The PDK used here is ASAP7 with modified .lib files: the timing, capacitance and power values were changed, while the .lef, .gds and wire RC files are unchanged. All results below are for the modified .lib, and differ from what the original PDK gives.

$ cat src/rtl/cpu_pkg.sv
// Shared types and constants for the RV32I pipeline stage registers.
package cpu_pkg;

  localparam int unsigned XLEN   = 32;
  localparam int unsigned REG_AW = 5;

  typedef enum logic [1:0] {
    NpcSeq    = 2'd0,
    NpcJal    = 2'd1,
    NpcJalr   = 2'd2,
    NpcBranch = 2'd3
  } next_pc_sel_e;

  typedef struct packed {
    logic [XLEN-1:0]   pc;
    logic [XLEN-1:0]   pc_plus_4;
    logic [REG_AW-1:0] rd;
    logic              im_to_rf;
    logic              store;
    logic              load;
    next_pc_sel_e      next_pc_selector;
    logic [XLEN-1:0]   rs2_data;
    logic [XLEN-1:0]   uj_type;
    logic [XLEN-1:0]   alu_data;
    logic [XLEN-1:0]   jump_i_type;
    logic [XLEN-1:0]   jump_sb_type;
  } ex_mem_bundle_t;

  localparam int unsigned ExMemW = $bits(ex_mem_bundle_t);

endpackage

$ cat src/rtl/pipe_reg.sv
// Generic pipeline register with async reset, bubble (flush) and hold (stall).
module pipe_reg #(
  parameter int unsigned Width = 8
) (
  input  logic             clk_i,
  input  logic             rst_i,
  input  logic             flush_i,
  input  logic             stall_i,
  input  logic [Width-1:0] d_i,
  output logic [Width-1:0] q_o
);

  logic [Width-1:0] q_d, q_q;

  // Flush outranks stall so a squashed instruction never lingers in the stage.
  always_comb begin
    q_d = q_q;
    if (flush_i) begin
      q_d = '0;
    end else if (!stall_i) begin
      q_d = d_i;
    end
  end

  always_ff @(posedge clk_i or posedge rst_i) begin
    if (rst_i) begin
      q_q <= '0;
    end else begin
      q_q <= q_d;
    end
  end

  assign q_o = q_q;

endmodule

$ cat src/rtl/ex_mem_reg.sv
// EX/MEM pipeline register: captures all EX results as one bundle for the MEM stage.
module ex_mem_reg
  import cpu_pkg::*;
(
  input  logic              clk,
  input  logic              rst,
  input  logic              stall,
  input  logic              flush,
  input  logic [XLEN-1:0]   pc_ex,
  input  logic [XLEN-1:0]   pc_plus_4_ex,
  input  logic [REG_AW-1:0] rd_ex,
  input  logic              im_to_rf_ex,
  input  logic              store_ex,
  input  logic              load_ex,
  input  logic [1:0]        next_pc_selector_ex,
  input  logic [XLEN-1:0]   rs2_data_ex,
  input  logic [XLEN-1:0]   uj_type_ex,
  input  logic [XLEN-1:0]   alu_data_ex,
  input  logic [XLEN-1:0]   jump_i_type_ex,
  input  logic [XLEN-1:0]   jump_sb_type_ex,
  output logic [XLEN-1:0]   pc_mem,
  output logic [XLEN-1:0]   pc_plus_4_mem,
  output logic [REG_AW-1:0] rd_mem,
  output logic              im_to_rf_mem,
  output logic              store_mem,
  output logic              load_mem,
  output logic [1:0]        next_pc_selector_mem,
  output logic [XLEN-1:0]   rs2_data_mem,
  output logic [XLEN-1:0]   uj_type_mem,
  output logic [XLEN-1:0]   alu_data_mem,
  output logic [XLEN-1:0]   jump_i_type_mem,
  output logic [XLEN-1:0]   jump_sb_type_mem
);

  ex_mem_bundle_t ex_b, mem_b;

  always_comb begin
    ex_b                  = '0;
    ex_b.pc               = pc_ex;
    ex_b.pc_plus_4        = pc_plus_4_ex;
    ex_b.rd               = rd_ex;
    ex_b.im_to_rf         = im_to_rf_ex;
    ex_b.store            = store_ex;
    ex_b.load             = load_ex;
    ex_b.next_pc_selector = next_pc_sel_e'(next_pc_selector_ex);
    ex_b.rs2_data         = rs2_data_ex;
    ex_b.uj_type          = uj_type_ex;
    ex_b.alu_data         = alu_data_ex;
    ex_b.jump_i_type      = jump_i_type_ex;
    ex_b.jump_sb_type     = jump_sb_type_ex;
  end

  pipe_reg #(
    .Width (ExMemW)
  ) u_pipe_reg (
    .clk_i   (clk),
    .rst_i   (rst),
    .flush_i (flush),
    .stall_i (stall),
    .d_i     (ex_b),
    .q_o     (mem_b)
  );

  assign pc_mem               = mem_b.pc;
  assign pc_plus_4_mem        = mem_b.pc_plus_4;
  assign rd_mem               = mem_b.rd;
  assign im_to_rf_mem         = mem_b.im_to_rf;
  assign store_mem            = mem_b.store;
  assign load_mem             = mem_b.load;
  assign next_pc_selector_mem = mem_b.next_pc_selector;
  assign rs2_data_mem         = mem_b.rs2_data;
  assign uj_type_mem          = mem_b.uj_type;
  assign alu_data_mem         = mem_b.alu_data;
  assign jump_i_type_mem      = mem_b.jump_i_type;
  assign jump_sb_type_mem     = mem_b.jump_sb_type;

endmodule

$ cat config.mk
export PLATFORM = asap7
export DESIGN_NAME = ex_mem_reg
export DESIGN_NICKNAME = d
export VERILOG_FILES = /design/src/rtl/cpu_pkg.sv /design/src/rtl/pipe_reg.sv /design/src/rtl/ex_mem_reg.sv
export SDC_FILE = /design/constraint.sdc
export NUM_CORES = 1
export LEC_CHECK = 0
export BUFFER_PORTS_ARGS = -buffer_cell BUFx2_ASAP7_75t_R
export CAP_MARGIN = 0
export CORE_ASPECT_RATIO = 1.4
export CORE_MARGIN = 1
export CORE_UTILIZATION = 35
export CORNER = WC
export DETAILED_ROUTE_END_ITERATION = 8
export GPL_TIMING_DRIVEN = 0
export PLACE_DENSITY = 0.58
export SYNTH_ARGS = -nofsm -noshare
export SYNTH_HDL_FRONTEND = slang
export SYNTH_SLANG_ARGS = --single-unit
export WC_NLDM_LIB_FILES = /design/modified/asap7sc7p5t_AO_RVT_SS_nldm_211120.lib /design/modified/asap7sc7p5t_INVBUF_RVT_SS_nldm_220122.lib /design/modified/asap7sc7p5t_OA_RVT_SS_nldm_211120.lib /design/modified/asap7sc7p5t_SIMPLE_RVT_SS_nldm_211120.lib /design/modified/asap7sc7p5t_SEQ_RVT_SS_nldm_220123.lib
$ cat constraint.sdc
# times in ps, capacitances in fF
create_clock -name clk -period 2050 [get_ports clk]
set_input_delay 205 -clock clk [delete_from_list [all_inputs] [get_ports clk]]
set_output_delay 205 -clock clk [all_outputs]
set_load 3 [all_outputs]
$ cat asap7_excerpts/config.mk
# From asap7/config.mk (excerpt)
# A value set with ?= is a default, which the design's own settings replace.
export DONT_USE_CELLS          = *x1p*_ASAP7* *xp*_ASAP7*
export DONT_USE_CELLS          += SDF* ICG*
export IO_PLACER_H             ?= M4
export IO_PLACER_V             ?= M5
export MIN_ROUTING_LAYER       ?= M2
export MIN_CLK_ROUTING_LAYER   ?= M4
export MAX_ROUTING_LAYER       ?= M7
$ cat asap7_excerpts/tech.lef
# From asap7/lef/asap7_tech_1x_201209.lef (excerpt)
LAYER M2
  TYPE ROUTING ;
  DIRECTION HORIZONTAL ;
  WIDTH 0.018 ;
  PITCH 0.045 0.036 ;
END M2
LAYER M3
  TYPE ROUTING ;
  DIRECTION VERTICAL ;
  PITCH 0.036 ;
  WIDTH 0.018 ;
END M3
LAYER M4
  TYPE ROUTING ;
  DIRECTION HORIZONTAL ;
  PITCH 0.048 ;
  WIDTH 0.024 ;
END M4
LAYER M5
  TYPE ROUTING ;
  DIRECTION VERTICAL ;
  PITCH 0.048 ;
  WIDTH 0.024 ;
END M5
LAYER M6
  TYPE ROUTING ;
  DIRECTION HORIZONTAL ;
  PITCH 0.064 ;
  WIDTH 0.032 ;
END M6
LAYER M7
  TYPE ROUTING ;
  DIRECTION VERTICAL ;
  PITCH 0.064 ;
  WIDTH 0.032 ;
  TYPE ROUTING ;
  DIRECTION VERTICAL ;
END M7
# From asap7/lef/asap7sc7p5t_28_R_1x_220121a.lef (excerpt)
SITE asap7sc7p5t
  CLASS CORE ;
  SIZE 0.054 BY 0.270 ;
END asap7sc7p5t
$ cat asap7_excerpts/setRC.tcl
# From asap7/setRC.tcl (excerpt)
# Resistance in kohm and capacitance in fF, per um of wire. Final timing uses extracted values instead.
set_layer_rc -layer M2 -resistance 4.62311E-02 -capacitance 1.84542E-01
set_layer_rc -layer M3 -resistance 3.63251E-02 -capacitance 1.53955E-01
set_layer_rc -layer M4 -resistance 2.03083E-02 -capacitance 1.89434E-01
set_layer_rc -layer M5 -resistance 1.93005E-02 -capacitance 1.71593E-01
set_layer_rc -layer M6 -resistance 1.18619E-02 -capacitance 1.76146E-01
set_layer_rc -layer M7 -resistance 1.25311E-02 -capacitance 1.47030E-01
set_wire_rc -signal -resistance 3.23151E-02 -capacitance 1.73323E-01
set_wire_rc -clock -resistance 5.13971E-02 -capacitance 1.44549E-01
$ cat asap7_excerpts/modified/cells.lib
/* modified .lib: these are not the original PDK's values */
/* An excerpt, not the whole library; the values are the modified ones that the flow read. It holds,
   for a selection of cell families, the type with the most instances after synthesis (run 1). Some
   cells of the worst setup path after layout (run 1) are included. Some of that path's arcs have
   their delay table, with only the index points near the path's slews and loads. Further tables are
   examples, with their first few index points only. All files have the units and conditions of the
   first. Everything else is left out. */
/* /design/modified/asap7sc7p5t_INVBUF_RVT_SS_nldm_220122.lib (modified) */
library (asap7sc7p5t_INVBUF_RVT_SS_nldm_211120) {
  delay_model : table_lookup;
  capacitive_load_unit (1,ff);
  leakage_power_unit : "1pW";
  time_unit : "1ps";
  voltage_unit : "1V";
  nom_voltage : 0.63;
  lu_table_template (delay_template_7x7_x1) {
    variable_1 : input_net_transition;
    variable_2 : total_output_net_capacitance;
  }
  cell (BUFx2_ASAP7_75t_R) {
    area : 0.0729;
    leakage_power () {
      value : 2451.67;
    }
    pin (Y) {
      direction : output;
      function : "A";
      timing () {
        related_pin : "A";
        timing_sense : positive_unate;
        timing_type : combinational;
        cell_rise (delay_template_7x7_x1) {
          index_1 ("5, 10, 20");
          index_2 ("1.44, 2.88, 5.76, 11.52");
          values ( \
            "27.58, 33.5664, 44.4829, 65.5936", \
            "29.7237, 35.7369, 46.5411, 67.7441", \
            "33.7836, 39.7426, 50.6691, 71.7889" \
          );
        }
      }
    }
    pin (A) {
      direction : input;
      capacitance : 0.379875;
    }
  }
  cell (INVx1_ASAP7_75t_R) {
    area : 0.04374;
    leakage_power () {
      value : 1258.74;
    }
    pin (Y) {
      direction : output;
      function : "!A";
      timing () {
        related_pin : "A";
        timing_sense : negative_unate;
        timing_type : combinational;
        cell_rise (delay_template_7x7_x1) {
          index_1 ("10, 20, 40");
          index_2 ("0.72, 1.44");
          values ( \
            "8.54502, 11.9903", \
            "11.1033, 14.621", \
            "14.7224, 19.5831" \
          );
        }
      }
    }
    pin (A) {
      direction : input;
      capacitance : 0.54404;
    }
  }
}
/* /design/modified/asap7sc7p5t_OA_RVT_SS_nldm_211120.lib (modified) */
library (asap7sc7p5t_OA_RVT_SS_nldm_211120) {
  lu_table_template (delay_template_7x7_x1) {
    variable_1 : input_net_transition;
    variable_2 : total_output_net_capacitance;
  }
  power_lut_template (power_template_7x7_x1) {
    variable_1 : input_transition_time;
    variable_2 : total_output_net_capacitance;
  }
  cell (OA21x2_ASAP7_75t_R) {
    area : 0.10206;
    leakage_power () {
      value : 5440.58;
    }
    pin (Y) {
      direction : output;
      function : "(A1 * B) + (A2 * B)";
      timing () {
        related_pin : "A1";
        timing_sense : positive_unate;
        timing_type : combinational;
        cell_rise (delay_template_7x7_x1) {
          index_1 ("5, 10, 20");
          index_2 ("1.44, 2.88, 5.76");
          values ( \
            "19.3263, 23.0397, 29.521", \
            "20.3062, 24.0247, 30.5082", \
            "22.5156, 26.2164, 32.7048" \
          );
        }
      }
      internal_power () {
        related_pin : "B";
        when : "(!A1 * A2)";
        rise_power (power_template_7x7_x1) {
          index_1 ("5, 10");
          index_2 ("1.44, 2.88");
          values ( \
            "0.152796, 0.159508", \
            "0.150658, 0.157134" \
          );
        }
      }
    }
    pin (A1) {
      direction : input;
      capacitance : 0.430924;
    }
    pin (A2) {
      direction : input;
      capacitance : 0.456056;
    }
    pin (B) {
      direction : input;
      capacitance : 0.446551;
    }
  }
}
/* /design/modified/asap7sc7p5t_SIMPLE_RVT_SS_nldm_211120.lib (modified) */
library (asap7sc7p5t_SIMPLE_RVT_SS_nldm_211120) {
  lu_table_template (delay_template_7x7_x1) {
    variable_1 : input_net_transition;
    variable_2 : total_output_net_capacitance;
  }
  power_lut_template (power_template_7x7_x1) {
    variable_1 : input_transition_time;
    variable_2 : total_output_net_capacitance;
  }
  cell (AND2x2_ASAP7_75t_R) {
    area : 0.08748;
    leakage_power () {
      value : 4291.07;
    }
    pin (Y) {
      direction : output;
      function : "(A * B)";
      timing () {
        related_pin : "A";
        timing_sense : positive_unate;
        timing_type : combinational;
        cell_rise (delay_template_7x7_x1) {
          index_1 ("5, 10");
          index_2 ("1.44, 2.88");
          values ( \
            "22.6653, 27.2099", \
            "23.8074, 28.3498" \
          );
        }
      }
      internal_power () {
        related_pin : "B";
        rise_power (power_template_7x7_x1) {
          index_1 ("5, 10, 20");
          index_2 ("1.44, 2.88, 5.76");
          values ( \
            "0.176337, 0.18402, 0.190844", \
            "0.17418, 0.181355, 0.188365", \
            "0.169671, 0.176315, 0.182935" \
          );
        }
      }
    }
    pin (A) {
      direction : input;
      capacitance : 0.290872;
    }
    pin (B) {
      direction : input;
      capacitance : 0.318752;
    }
  }
  cell (OR2x4_ASAP7_75t_R) {
    area : 0.11664;
    leakage_power () {
      value : 4158.61;
    }
    pin (Y) {
      direction : output;
      function : "(A) + (B)";
      timing () {
        related_pin : "A";
        timing_sense : positive_unate;
        timing_type : combinational;
        cell_rise (delay_template_7x7_x1) {
          index_1 ("5, 10, 20");
          index_2 ("2.88, 5.76");
          values ( \
            "34.2178, 40.0894", \
            "36.0017, 41.8409", \
            "39.4504, 45.316" \
          );
        }
      }
    }
    pin (A) {
      direction : input;
      capacitance : 0.35322;
    }
    pin (B) {
      direction : input;
      capacitance : 0.364747;
    }
  }
  cell (TIEHIx1_ASAP7_75t_R) {
    area : 0.04374;
    leakage_power () {
      value : 2.58431;
    }
    pin (H) {
      direction : output;
      function : "1";
    }
  }
}
/* /design/modified/asap7sc7p5t_SEQ_RVT_SS_nldm_220123.lib (modified) */
library (asap7sc7p5t_SEQ_RVT_SS_nldm_220123) {
  lu_table_template (delay_template_7x7) {
    variable_1 : input_net_transition;
    variable_2 : total_output_net_capacitance;
  }
  power_lut_template (passive_power_template_7x1) {
    variable_1 : input_transition_time;
  }
  cell (DFFASRHQNx1_ASAP7_75t_R) {
    area : 0.37908;
    leakage_power () {
      value : 5846.41;
    }
    pin (QN) {
      direction : output;
      function : "IQN";
      timing () {
        related_pin : "CLK";
        timing_sense : non_unate;
        timing_type : rising_edge;
        cell_fall (delay_template_7x7) {
          index_1 ("20, 40");
          index_2 ("0.72, 1.44, 2.88");
          values ( \
            "77.2911, 85.7067, 98.4897", \
            "83.5059, 91.9206, 104.712" \
          );
        }
      }
    }
    pin (CLK) {
      direction : input;
      capacitance : 0.394924;
      internal_power () {
        when : "(!D * !RESETN * !SETN * !QN)";
        rise_power (passive_power_template_7x1) {
          index_1 ("5, 10, 20");
          values ( \
            "0.229249, 0.227552, 0.224862" \
          );
        }
      }
    }
    pin (D) {
      direction : input;
      capacitance : 0.480308;
    }
    pin (RESETN) {
      direction : input;
      capacitance : 0.640663;
    }
    pin (SETN) {
      direction : input;
      capacitance : 0.934033;
    }
    ff (IQN,IQNN) {
      clear : "!SETN";
      clocked_on : "CLK";
      next_state : "!D";
      preset : "!RESETN";
    }
  }
}
The following results are with the modified .lib, not the original.
Word level (Yosys, flattened, before mapping). Cells that the tools add are included.

Flip-flop bits (word level): 234. Bits of input ports: 238.

Multiplexer cells: 2. Eq/ne operators: 1.

Operator list (count): 234-bit 2-to-1 mux (2); 2-bit by 1-bit inequality test with 1-bit output, second input constant (1).

Longest topological paths before layout. Gate-level depths: netlist (run 1).

Word-level depth: 2. Depth in mapped cells: 6. Mapped depth without buffers: 3.

Least setup slack after synthesis (run 1). OpenSTA, ideal clock, no wires.

Kind: input to register. Start: in stall. End: reg u_pipe_reg.q_q[118] (netlist: u_pipe_reg.q_o[118]). Required time: 2020.7 ps. Cell stages on the path: 6. Data arrival time: 349.0 ps. Library setup time: 29.3 ps. Slack: 1671.7 ps. Buffers on the path: 3. Path through: BUFx12f -> INVx8 -> BUFx12f -> BUFx12f -> AND2x4 -> OA21x2.

Word-level cells in the longest chain between the ends: 1.

Ends and longest elaborated chain: start, declared (RTL line ex_mem_reg.sv:7) `input logic stall,`; 2-bit by 1-bit inequality test with 1-bit output (no source line); end signal, assigned (RTL line pipe_reg.sv:29) `q_q <= q_d;`; end, declared (RTL line pipe_reg.sv:13) `logic [Width-1:0] q_d, q_q;`.

No other way between the ends. A chain may end at the register's enable or synchronous reset.

Worst setup path in the final report (run 1).
Start: reg u_pipe_reg.q_q[199] (netlist: u_pipe_reg.q_o[199]). End: out pc_plus_4_mem[29].

RTL lines: end, declared (RTL line ex_mem_reg.sv:22) `output logic [XLEN-1:0] pc_plus_4_mem,`.

No word-level cell between the ends.

Use of the excerpt's cells after synthesis (run 1).
Cells by type: AND2x2 (count 426, total area 37.266 µm²); INVx1 (count 235, total area 10.279 µm²); DFFASRHQNx1 (count 234, total area 88.705 µm²); OA21x2 (count 233, total area 23.780 µm²); BUFx2 (count 56, total area 4.082 µm²); OR2x4 (count 1, total area 0.117 µm²); TIEHIx1 (count 1, total area 0.044 µm²); types not in the excerpt (6) (count 64, total area 10.614 µm²); total (count 1250, total area 174.887 µm²).

Cell delays on the worst setup path of the routed design (run 1). Extracted parasitics: loads include the wires, and delays are computed at the effective capacitance, not at the whole load.

Kind: register to output. Clock arrival at the launching flip-flop: 133.1 ps.

Arc by arc: DFFASRHQNx1 (arc CLK to QN, edge in and out rise to fall, wire delay to the input 0.0 ps, input slew 22.4 ps, fanout 1, load 0.99 fF, cell delay 81.2 ps); INVx1 (arc A to Y, edge in and out fall to rise, wire delay to the input 0.2 ps, input slew 34.3 ps, fanout 2, load 0.85 fF, cell delay 14.5 ps); BUFx2 (arc A to Y, edge in and out rise to rise, wire delay to the input 0.1 ps, input slew 16.5 ps, fanout 1, load 3.49 fF, cell delay 40.5 ps).

Data arrival time: 269.9 ps. Required time: 1845.0 ps. Slack: 1575.1 ps.

The following results are with the modified .lib, not the original.
==> results of run 1 <==
==> metal layers <==
layer  GRT usage [%]  up-vias  share of wire, %
M1                 -     4893                 -
M2              19.5     6640                36
M3              16.9      778                42
M4              5.00      252                13
M5              4.40        4               8.4
M6                 0        0                 0
M7                 0        -                 0
==> power by group through the flow <==
stage	registers, W	logic [W]	clock network, W
CTS	0.0000840	0.0000583	0.0000835
finish	0.0000839	0.0000577	0.0000814
global placement	0.0000860	0.0000573	0
detailed placement	0.0000856	0.0000582	0
floorplan	0.0000857	0.0000403	0
global route	0.0000841	0.0000608	0.0000868
==> stage by stage <==
step	hold slack, ps	setup WS, ps	instance area [µm²]	std cells	utilization, %
finish	101	1575	233	2177	47.1
global route	96.9	1559	233	2177	47.1
CTS	98.0	1566	233	2177	47.1
detailed placement	101	1585	226	2151	45.9
global placement	101	808	225	2147	45.6
floorplan	115	1106	185	1483	-
==> final cells by class <==
type / count / area (µm²) / area share [%]
plain buffers: 77 / 8.54 / 3.67
well taps: 194 / 5.66 / 2.43
flip-flops and latches: 234 / 88.7 / 38.2
repair buffers: 474 / 35.5 / 15.3
clock buffers: 23 / 5.72 / 2.46
tie cells: 234 / 10.2 / 4.40
clock inverters: 3 / 0.467 / 0.201
inverters: 237 / 10.5 / 4.53
multi-input cells: 701 / 67.1 / 28.9
==> how the worst max path moves through the flow <==
stage	from	to	slack, ps
after global placement	rst	u_pipe_reg.q_o[196]$_DFFE_PP0P_	808
after global routing	u_pipe_reg.q_o[191]$_DFFE_PP0P_	pc_plus_4_mem[21]	1559
after detailed placement	flush	u_pipe_reg.q_o[65]$_DFFE_PP0P_	1585
after floorplan	rst	u_pipe_reg.q_o[0]$_DFFE_PP0P_	1106
after CTS	u_pipe_reg.q_o[8]$_DFFE_PP0P_	jump_sb_type_mem[8]	1566
final	u_pipe_reg.q_o[199]$_DFFE_PP0P_	pc_plus_4_mem[29]	1575
==> worst reg2reg max path, stage delays in order (launching register included) <==
cell and delay [ps]:
DFFASRHQNx1 76, INVx1 15, OA211x2 23, BUFx2 26
==> kinds of logic after synthesis <==
logic type / after synthesis / synth area share, %
AO/OA/AOI/OAI: 234 / 13.7
buffers and inverters: 314 / 10.9
flip-flops: 234 / 50.7
other: 1 / 0.0250
AND/OR/NAND/NOR: 467 / 24.7
==> synth_stat cells (all sizes together) <==
| master | count |
|---|---|
| TIEHI | 1 |
| OA211 | 1 |
| BUF | 77 |
| OR2 | 1 |
| INV | 237 |
| OA21 | 233 |
| AND2 | 466 |
| DFFASRHQN | 234 |
==> reports/qor.txt, run 1 <==
Ant. Diodes: 0
RD Place Congestion: 0.566
r2r setup slk: 1885 ps
f_max: 2110 MHz
max reg flops: 234
CP required: 1845 ps
CP Cell Sequence: INVx1, BUFx2
# fillers: 2680
commonest non-fill, non-tap cell in the layout: BUFx2
via count of the first global-routing pass: 12200
DR iter-0 viols: 133
first-pass GRT wire length: 6930 µm
register area share after synthesis: 50.7%
nets: 2214
worst-margin pin slew: 121 ps
die height: 28.4 µm
Post-route DRC: 0
post-DP HPWL: 3650 µm
DR vias: 12600
hold endpoint: u_pipe_reg.q_o[225]$_DFFE_PP0P_
Gate power share: 25.9%
# rows: 97
Hold Violations, Final: 0
Core Area: 494 µm²
clock tree buffer depth: 3
Net Sw Power: 0.0000589 W
setup TNS: 0 ps
I/O Pins: 472
internal power: 0.000159 W
Syn Std Cell Area: 175 µm²
Crit Path Max Fanout: 2
Period minus WS final: 475 ps
CTS tree: done
Peak VDD IR: 0.000547 V
RR Endpoint: u_pipe_reg.q_o[228]$_DFFE_PP0P_
Largest delay share family, worst path: flip-flops
Resized Gates After CTS: 0
Final Skew: 0 ps
CTS root buffer: BUFx8
outcome: complete, no violations
worst path arrival time: 270 ps
die width: 20.9 µm
vias per std cell: 5.77
leading post-synthesis cells by cell area: DFFASRHQNx1 51%, AND2x2 21%, OA21x2 14%
total wire length: 4600 µm
H-tree depth: 1
All-Layer GR Usage: 9.22%
Hold Crit Class: reg -> reg
# Max-Cap Violations: 0
share of cells above drive strength 1: 64.6%
hold path start: u_pipe_reg.q_o[225]$_DFFE_PP0P_
CP max stage cell: DFFASRHQNx1
Worst R2R Path Depth: 3
Hold Crit Depth: 3
antenna viol nets, final: 0
Crit path buffers/inverters: 2
hold_buf cts: 0
leak pwr: 4690 nW
M2 wire length: 1670 µm
power share of the clock group: 36.5%
clock slew at reported path FFs: 22 ps
launch point of the worst reg-to-reg path: u_pipe_reg.q_o[228]$_DFFE_PP0P_
final setup fails: 0
Synth Register Bits: 234
cell taking the most area after synthesis: DFFASRHQNx1
Yosys cell types: 13
post-synthesis area per instance: 0.140 µm²
relative slew slack: 62.3%
insertion delay to the later sink of the worst-skew pair: 132 ps
CP endpoint kind: output port
Pwr per Cell Area: 959 nW/µm²
share of the synthesized area in the top cell type: 50.7%
port bufs: 470
total power draw: 0.000223 W
Flop pwr share: 37.6%
CP max stage delay: 81 ps
Syn Inst Count: 1250
crit path kind: reg -> out
Starting Density: 35.4%
CP startpoint kind: register
CTS buffer count: 17
Sink Count: 234
final period utilization: 23.2%
unrepaired setup endpoints after global routing: false
M4 wire len: 601 µm
pin count of the biggest net entering global routing: 56
Post-CTS Setup Inserts: 0
routed wire length on M3: 1950 µm
max-slew violations: 0
GRT overflow: 0
CP Depth: 2
commonest cells after routing, fill and taps aside: 526 x BUFx2, 426 x AND2x2, 234 x INVx1, 234 x DFFASRHQNx1, 234 x TIEHIx1
Yosys warning count: 1
Avg WL per Cell: 2.11 µm
die area: 594 µm²
Net Sw Frac: 26.4%
DRT Pass-1 Iters: 4
Layout area overhead: 32.9%
(Power assumes the default switching activity.)
==> run 2, diff against run 1 <==
clock period = 465 ps   (was 2050 ps; I/O delays follow)
The following results are with the modified .lib, not the original.
==> reports/qor.txt, run 2 (synthesized netlist as in run 1, its figures left out) <==
DRT Pass-1 Iters: 4
CP required: 419 ps
hold endpoint: u_pipe_reg.q_o[230]$_DFFE_PP0P_
CTS buffer count: 17
max reg flops: 234
vias per std cell: 5.58
Largest delay share family, worst path: flip-flops
I/O Pins: 472
port bufs: 470
final setup fails: 0
CTS tree: done
Sink Count: 234
Final Util: 54.1%
multi-input logic area: 67.1 µm²
H-tree depth: 1
Hold Slack: 7.74 ps
Ant. Diodes: 0
# rows: 97
Crit Path Max Fanout: 2
All-Layer GR Usage: 9.68%
post-route cell area: 267 µm²
Starting Density: 35.4%
share of cells above drive strength 1: 71.5%
relative slew slack: 50.4%
post-DP HPWL: 3620 µm
hold path start: stall
CP Cell Sequence: INVx1, BUFx2
DR vias: 14800
RD Place Congestion: 0.581
max-slew violations: 0
pin count of the biggest net entering global routing: 78
f_max: 3150 MHz
Hold Crit Class: in -> reg
first-pass GRT wire length: 7440 µm
clock slew at reported path FFs: 23 ps
Seq. cell area: 88.7 µm²
commonest cells after routing, fill and taps aside: 1003 x BUFx2, 426 x AND2x2, 234 x INVx1, 234 x DFFASRHQNx1, 234 x TIEHIx1
commonest non-fill, non-tap cell in the layout: BUFx2
outcome: complete, no violations
Placement Cell Area: 226 µm²
CP max stage cell: DFFASRHQNx1
die area: 594 µm²
final period utilization: 68.2%
crit path kind: reg -> out
antenna viol nets, final: 0
clock tree buffer depth: 3
Period minus WS final: 317 ps
DR iter-0 viols: 131
insertion delay to the later sink of the worst-skew pair: 131 ps
Peak VDD IR: 0.00195 V
unrepaired setup endpoints after global routing: false
CP max stage delay: 76 ps
Avg WL per Cell: 1.83 µm
via count of the first global-routing pass: 14600
# Max-Cap Violations: 0
die height: 28.4 µm
Hold Violations, Final: 0
r2r setup slk: 281 ps
die width: 20.9 µm
Worst R2R Path Depth: 4
leak pwr: 5280 nW
CTS root buffer: BUFx8
Post-route DRC: 0
Core Area: 494 µm²
worst path arrival time: 270 ps
Crit path buffers/inverters: 2
total wire length: 4860 µm
CP endpoint kind: output port
RR Endpoint: u_pipe_reg.q_o[205]$_DFFE_PP0P_
worst-margin pin slew: 159 ps
Layout area overhead: 52.6%
Final Skew: 0 ps
Hold Crit Depth: 5
CP startpoint kind: register
Pwr per Cell Area: 3840 nW/µm²
# fillers: 2526
launch point of the worst reg-to-reg path: u_pipe_reg.q_o[205]$_DFFE_PP0P_
nets: 2690
GRT overflow: 0
run 2: changes by cell type in the layout (fill, tap and decap cells not counted), sizes merged:
cell | before | now
INV | 239 | 244
CKINVDC | 1 | 0
BUF | 574 | 1049
run 2: power by group:
| part | total, W | leakage [nW] | internal (W) | switching [W] |
|---|---|---|---|---|
| Sequential | 0.000368 | 690 | 0.000360 | 0.00000660 |
| Combinational | 0.000295 | 4420 | 0.000174 | 0.000116 |
| Clock | 0.000362 | 169 | 0.000209 | 0.000153 |
run 2: worst max-delay path by stage:
stage | depth (start not counted) | start | to
2_1_floorplan | 1 | rst | u_pipe_reg.q_o[0]$_DFFE_PP0P_
3_3_place_gp | 2 | rst | u_pipe_reg.q_o[188]$_DFFE_PP0P_
3_5_place_dp | 5 | flush | u_pipe_reg.q_o[146]$_DFFE_PP0P_
4_1_cts | 2 | u_pipe_reg.q_o[74]$_DFFE_PP0P_ | alu_data_mem[10]
5_1_grt | 2 | u_pipe_reg.q_o[18]$_DFFE_PP0P_ | jump_sb_type_mem[18]
6_report | 2 | u_pipe_reg.q_o[18]$_DFFE_PP0P_ | jump_sb_type_mem[18]
run 2: per-stage QoR:
step,std cells,power [W],setup TNS (ps),setup WS (ps)
final,2656,0.00102,0,148
after global placement,2147,0.000615,-24534,-117
after floorplan,1483,0.000542,0,61.9
after detailed placement,2150,0.000618,0,158
after CTS,2617,0.00103,0,141
after global routing,2656,0.00106,0,135
run 2: worst register-to-register path: cells and delay by family (launching register included):
family,cells,stage delay [ps]
DFF,1,80
AOI/OAI and AO/OA,1,18
buffers and inverters,2,40
and+or+nand+nor,1,22
run 2: cell type report:
cell class              count  share of cell area [%]
tie cells                 234                    3.83
flip-flops and latches    234                    33.2
clock buffers              22                    2.14
inverters                 237                    3.95
repair buffers            950                    26.2
clock inverters             7                   0.164
well taps                 194                    2.12
multi-input cells         701                    25.1
plain buffers              77                    3.20
run 2: routing by layer:
layer | track usage (%) | wire length (µm)
M4 | 3.91 | 548
M5 | 3.20 | 289
M2 | 20.0 | 1710
M7 | 0 | 0
M3 | 20.3 | 2320
M6 | 0 | 0
run 2: what timing repair did:
| action | 4_1_cts | 5_1_grt |
|---|---|---|
| hold endpoints to repair | 391 | 22 |
| resized for setup | 0 | 0 |
| hold buffers | 438 | 39 |
| setup buffers | 0 | 0 |
==> run 3, diff against run 2 <==
PLACE_DENSITY = 0.6   (was 0.58)
clock period = 260 ps   (was 465 ps; I/O delays follow)
The following results are with the modified .lib, not the original.
==> reports/qor.txt, run 3 (synthesized netlist as in run 1, its figures left out) <==
final period utilization: 112%
outcome: finished with violations
clock slew at reported path FFs: 25 ps
DR vias: 16300
Starting Density: 35.4%
nets: 2974
clock tree buffer depth: 3
M2 wire length: 1750 µm
DRT Pass-1 Iters: 4
max reg flops: 234
max-slew violations: 0
RD Place Congestion: 0.578
H-tree depth: 1
CTS buffer count: 17
port bufs: 470
GRT overflow: 0
Pwr per Cell Area: 6410 nW/µm²
post-DP HPWL: 3610 µm
crit path kind: reg -> out
pin count of the biggest net entering global routing: 95
die height: 28.4 µm
Hold Crit Class: in -> reg
total wire length: 5380 µm
Placed Instances: 2149
M4 wire len: 585 µm
Crit Path Max Fanout: 2
DR iter-0 viols: 189
total power draw: 0.00195 W
Period minus WS final: 292 ps
first-pass GRT wire length: 7700 µm
critical path startpoint: u_pipe_reg.q_o[120]$_DFFE_PP0P_
CP endpoint kind: output port
Avg WL per Cell: 1.83 µm
Layout area overhead: 74.1%
f_max: 3420 MHz
unrepaired setup endpoints after global routing: true
final worst slack: -32.0 ps
I/O Pins: 472
CTS root buffer: BUFx8
Peak VDD IR: 0.00352 V
Hold Violations, Final: 0
via count of the first global-routing pass: 14700
highest routed layer: M7
commonest non-fill, non-tap cell in the layout: BUFx2
failing checks: setup timing
Final Skew: 0 ps
vias per std cell: 5.56
Ant. Diodes: 0
setup TNS: -5149 ps
Post-Layout Cell Count: 2937
All-Layer GR Usage: 10.1%
launch point of the worst reg-to-reg path: u_pipe_reg.q_o[228]$_DFFE_PP0P_
die area: 594 µm²
# fillers: 2247
relative slew slack: 28.5%
CP startpoint kind: register
# rows: 97
Hold Slack: 5.54 ps
die width: 20.9 µm
Core Area: 494 µm²
Sink Count: 234
multi-input logic area: 67.1 µm²
CTS tree: done
Final Util: 61.7%
worst-margin pin slew: 229 ps
CP required: 234 ps
# Max-Cap Violations: 0
final setup fails: 234
antenna viol nets, final: 0
insertion delay to the later sink of the worst-skew pair: 129 ps
worst path arrival time: 266 ps
share of cells above drive strength 1: 74.4%
commonest cells after routing, fill and taps aside: 1053 x BUFx2, 426 x AND2x2, 236 x BUFx6f
hold path start: rs2_data_ex[1]
Post-route DRC: 0
leak pwr: 6790 nW
Seq. cell area: 88.7 µm²
routed wire length on M3: 2760 µm
==> run 3: cell types whose count changed in the layout (fill, tap and decap cells not counted), moves of 2 or more <==
cell,before,now
BUFx2,1003,1053
BUFx6f,4,236
BUFx16f,17,15
INVx2,7,3
==> run 3: metal layers <==
metal | vias up | track usage (%)
M7 | - | 0
M6 | 2 | 0
M5 | 4 | 3.89
M4 | 269 | 4.19
M3 | 1086 | 21.3
M2 | 8557 | 20.0
M1 | 6413 | -
==> run 3: power breakdown <==
| group | leakage, nW | switching [W] | internal, W |
|---|---|---|---|
| clock | 164 | 0.000278 | 0.000360 |
| combinational | 5930 | 0.000231 | 0.000416 |
| sequential | 690 | 0.0000124 | 0.000645 |
==> run 3: through the flow <==
stage / area, µm² / worst slack, ps
2_1_floorplan: 185 / 4.56
3_3_place_gp: 225 / -143
6_report: 304 / -32.0
4_1_cts: 281 / -35.0
5_1_grt: 304 / -44.9
3_5_place_dp: 226 / -20.9
==> run 3: final timing paths <==
check	to	slack [ps]	depth (start not counted)
max	uj_type_mem[24]	-32	2
min	u_pipe_reg.q_o[129]$_DFFE_PP0P_	6	5
max reg2reg	u_pipe_reg.q_o[228]$_DFFE_PP0P_	65	4
min reg2reg	u_pipe_reg.q_o[85]$_DFFE_PP0P_	103	3
max in group asynchronous	u_pipe_reg.q_o[34]$_DFFE_PP0P_	124	6
min in group asynchronous	u_pipe_reg.q_o[212]$_DFFE_PP0P_	27	6
==> run 3: area by class of cell <==
cell class,instances,area share [%]
tie,234,3.36
buffer,77,2.81
timing repair buffer,1234,35.4
inverter,237,3.48
tap,194,1.86
multi-input combinational,701,22.0
clock buffer,20,1.78
sequential,234,29.1
clock inverter,6,0.153
==> run 3: critical path, stage by stage (launching register included) <==
cell and delay [ps]:
DFFASRHQNx1 81, INVx1 21, BUFx6f 33
==> run 3: repair_timing <==
item | in CTS | in global routing
setup endpoints to repair | 234 | 234
hold buffers | 437 | 325
setup buffers | 0 | 0
hold endpoints to repair | 319 | 107
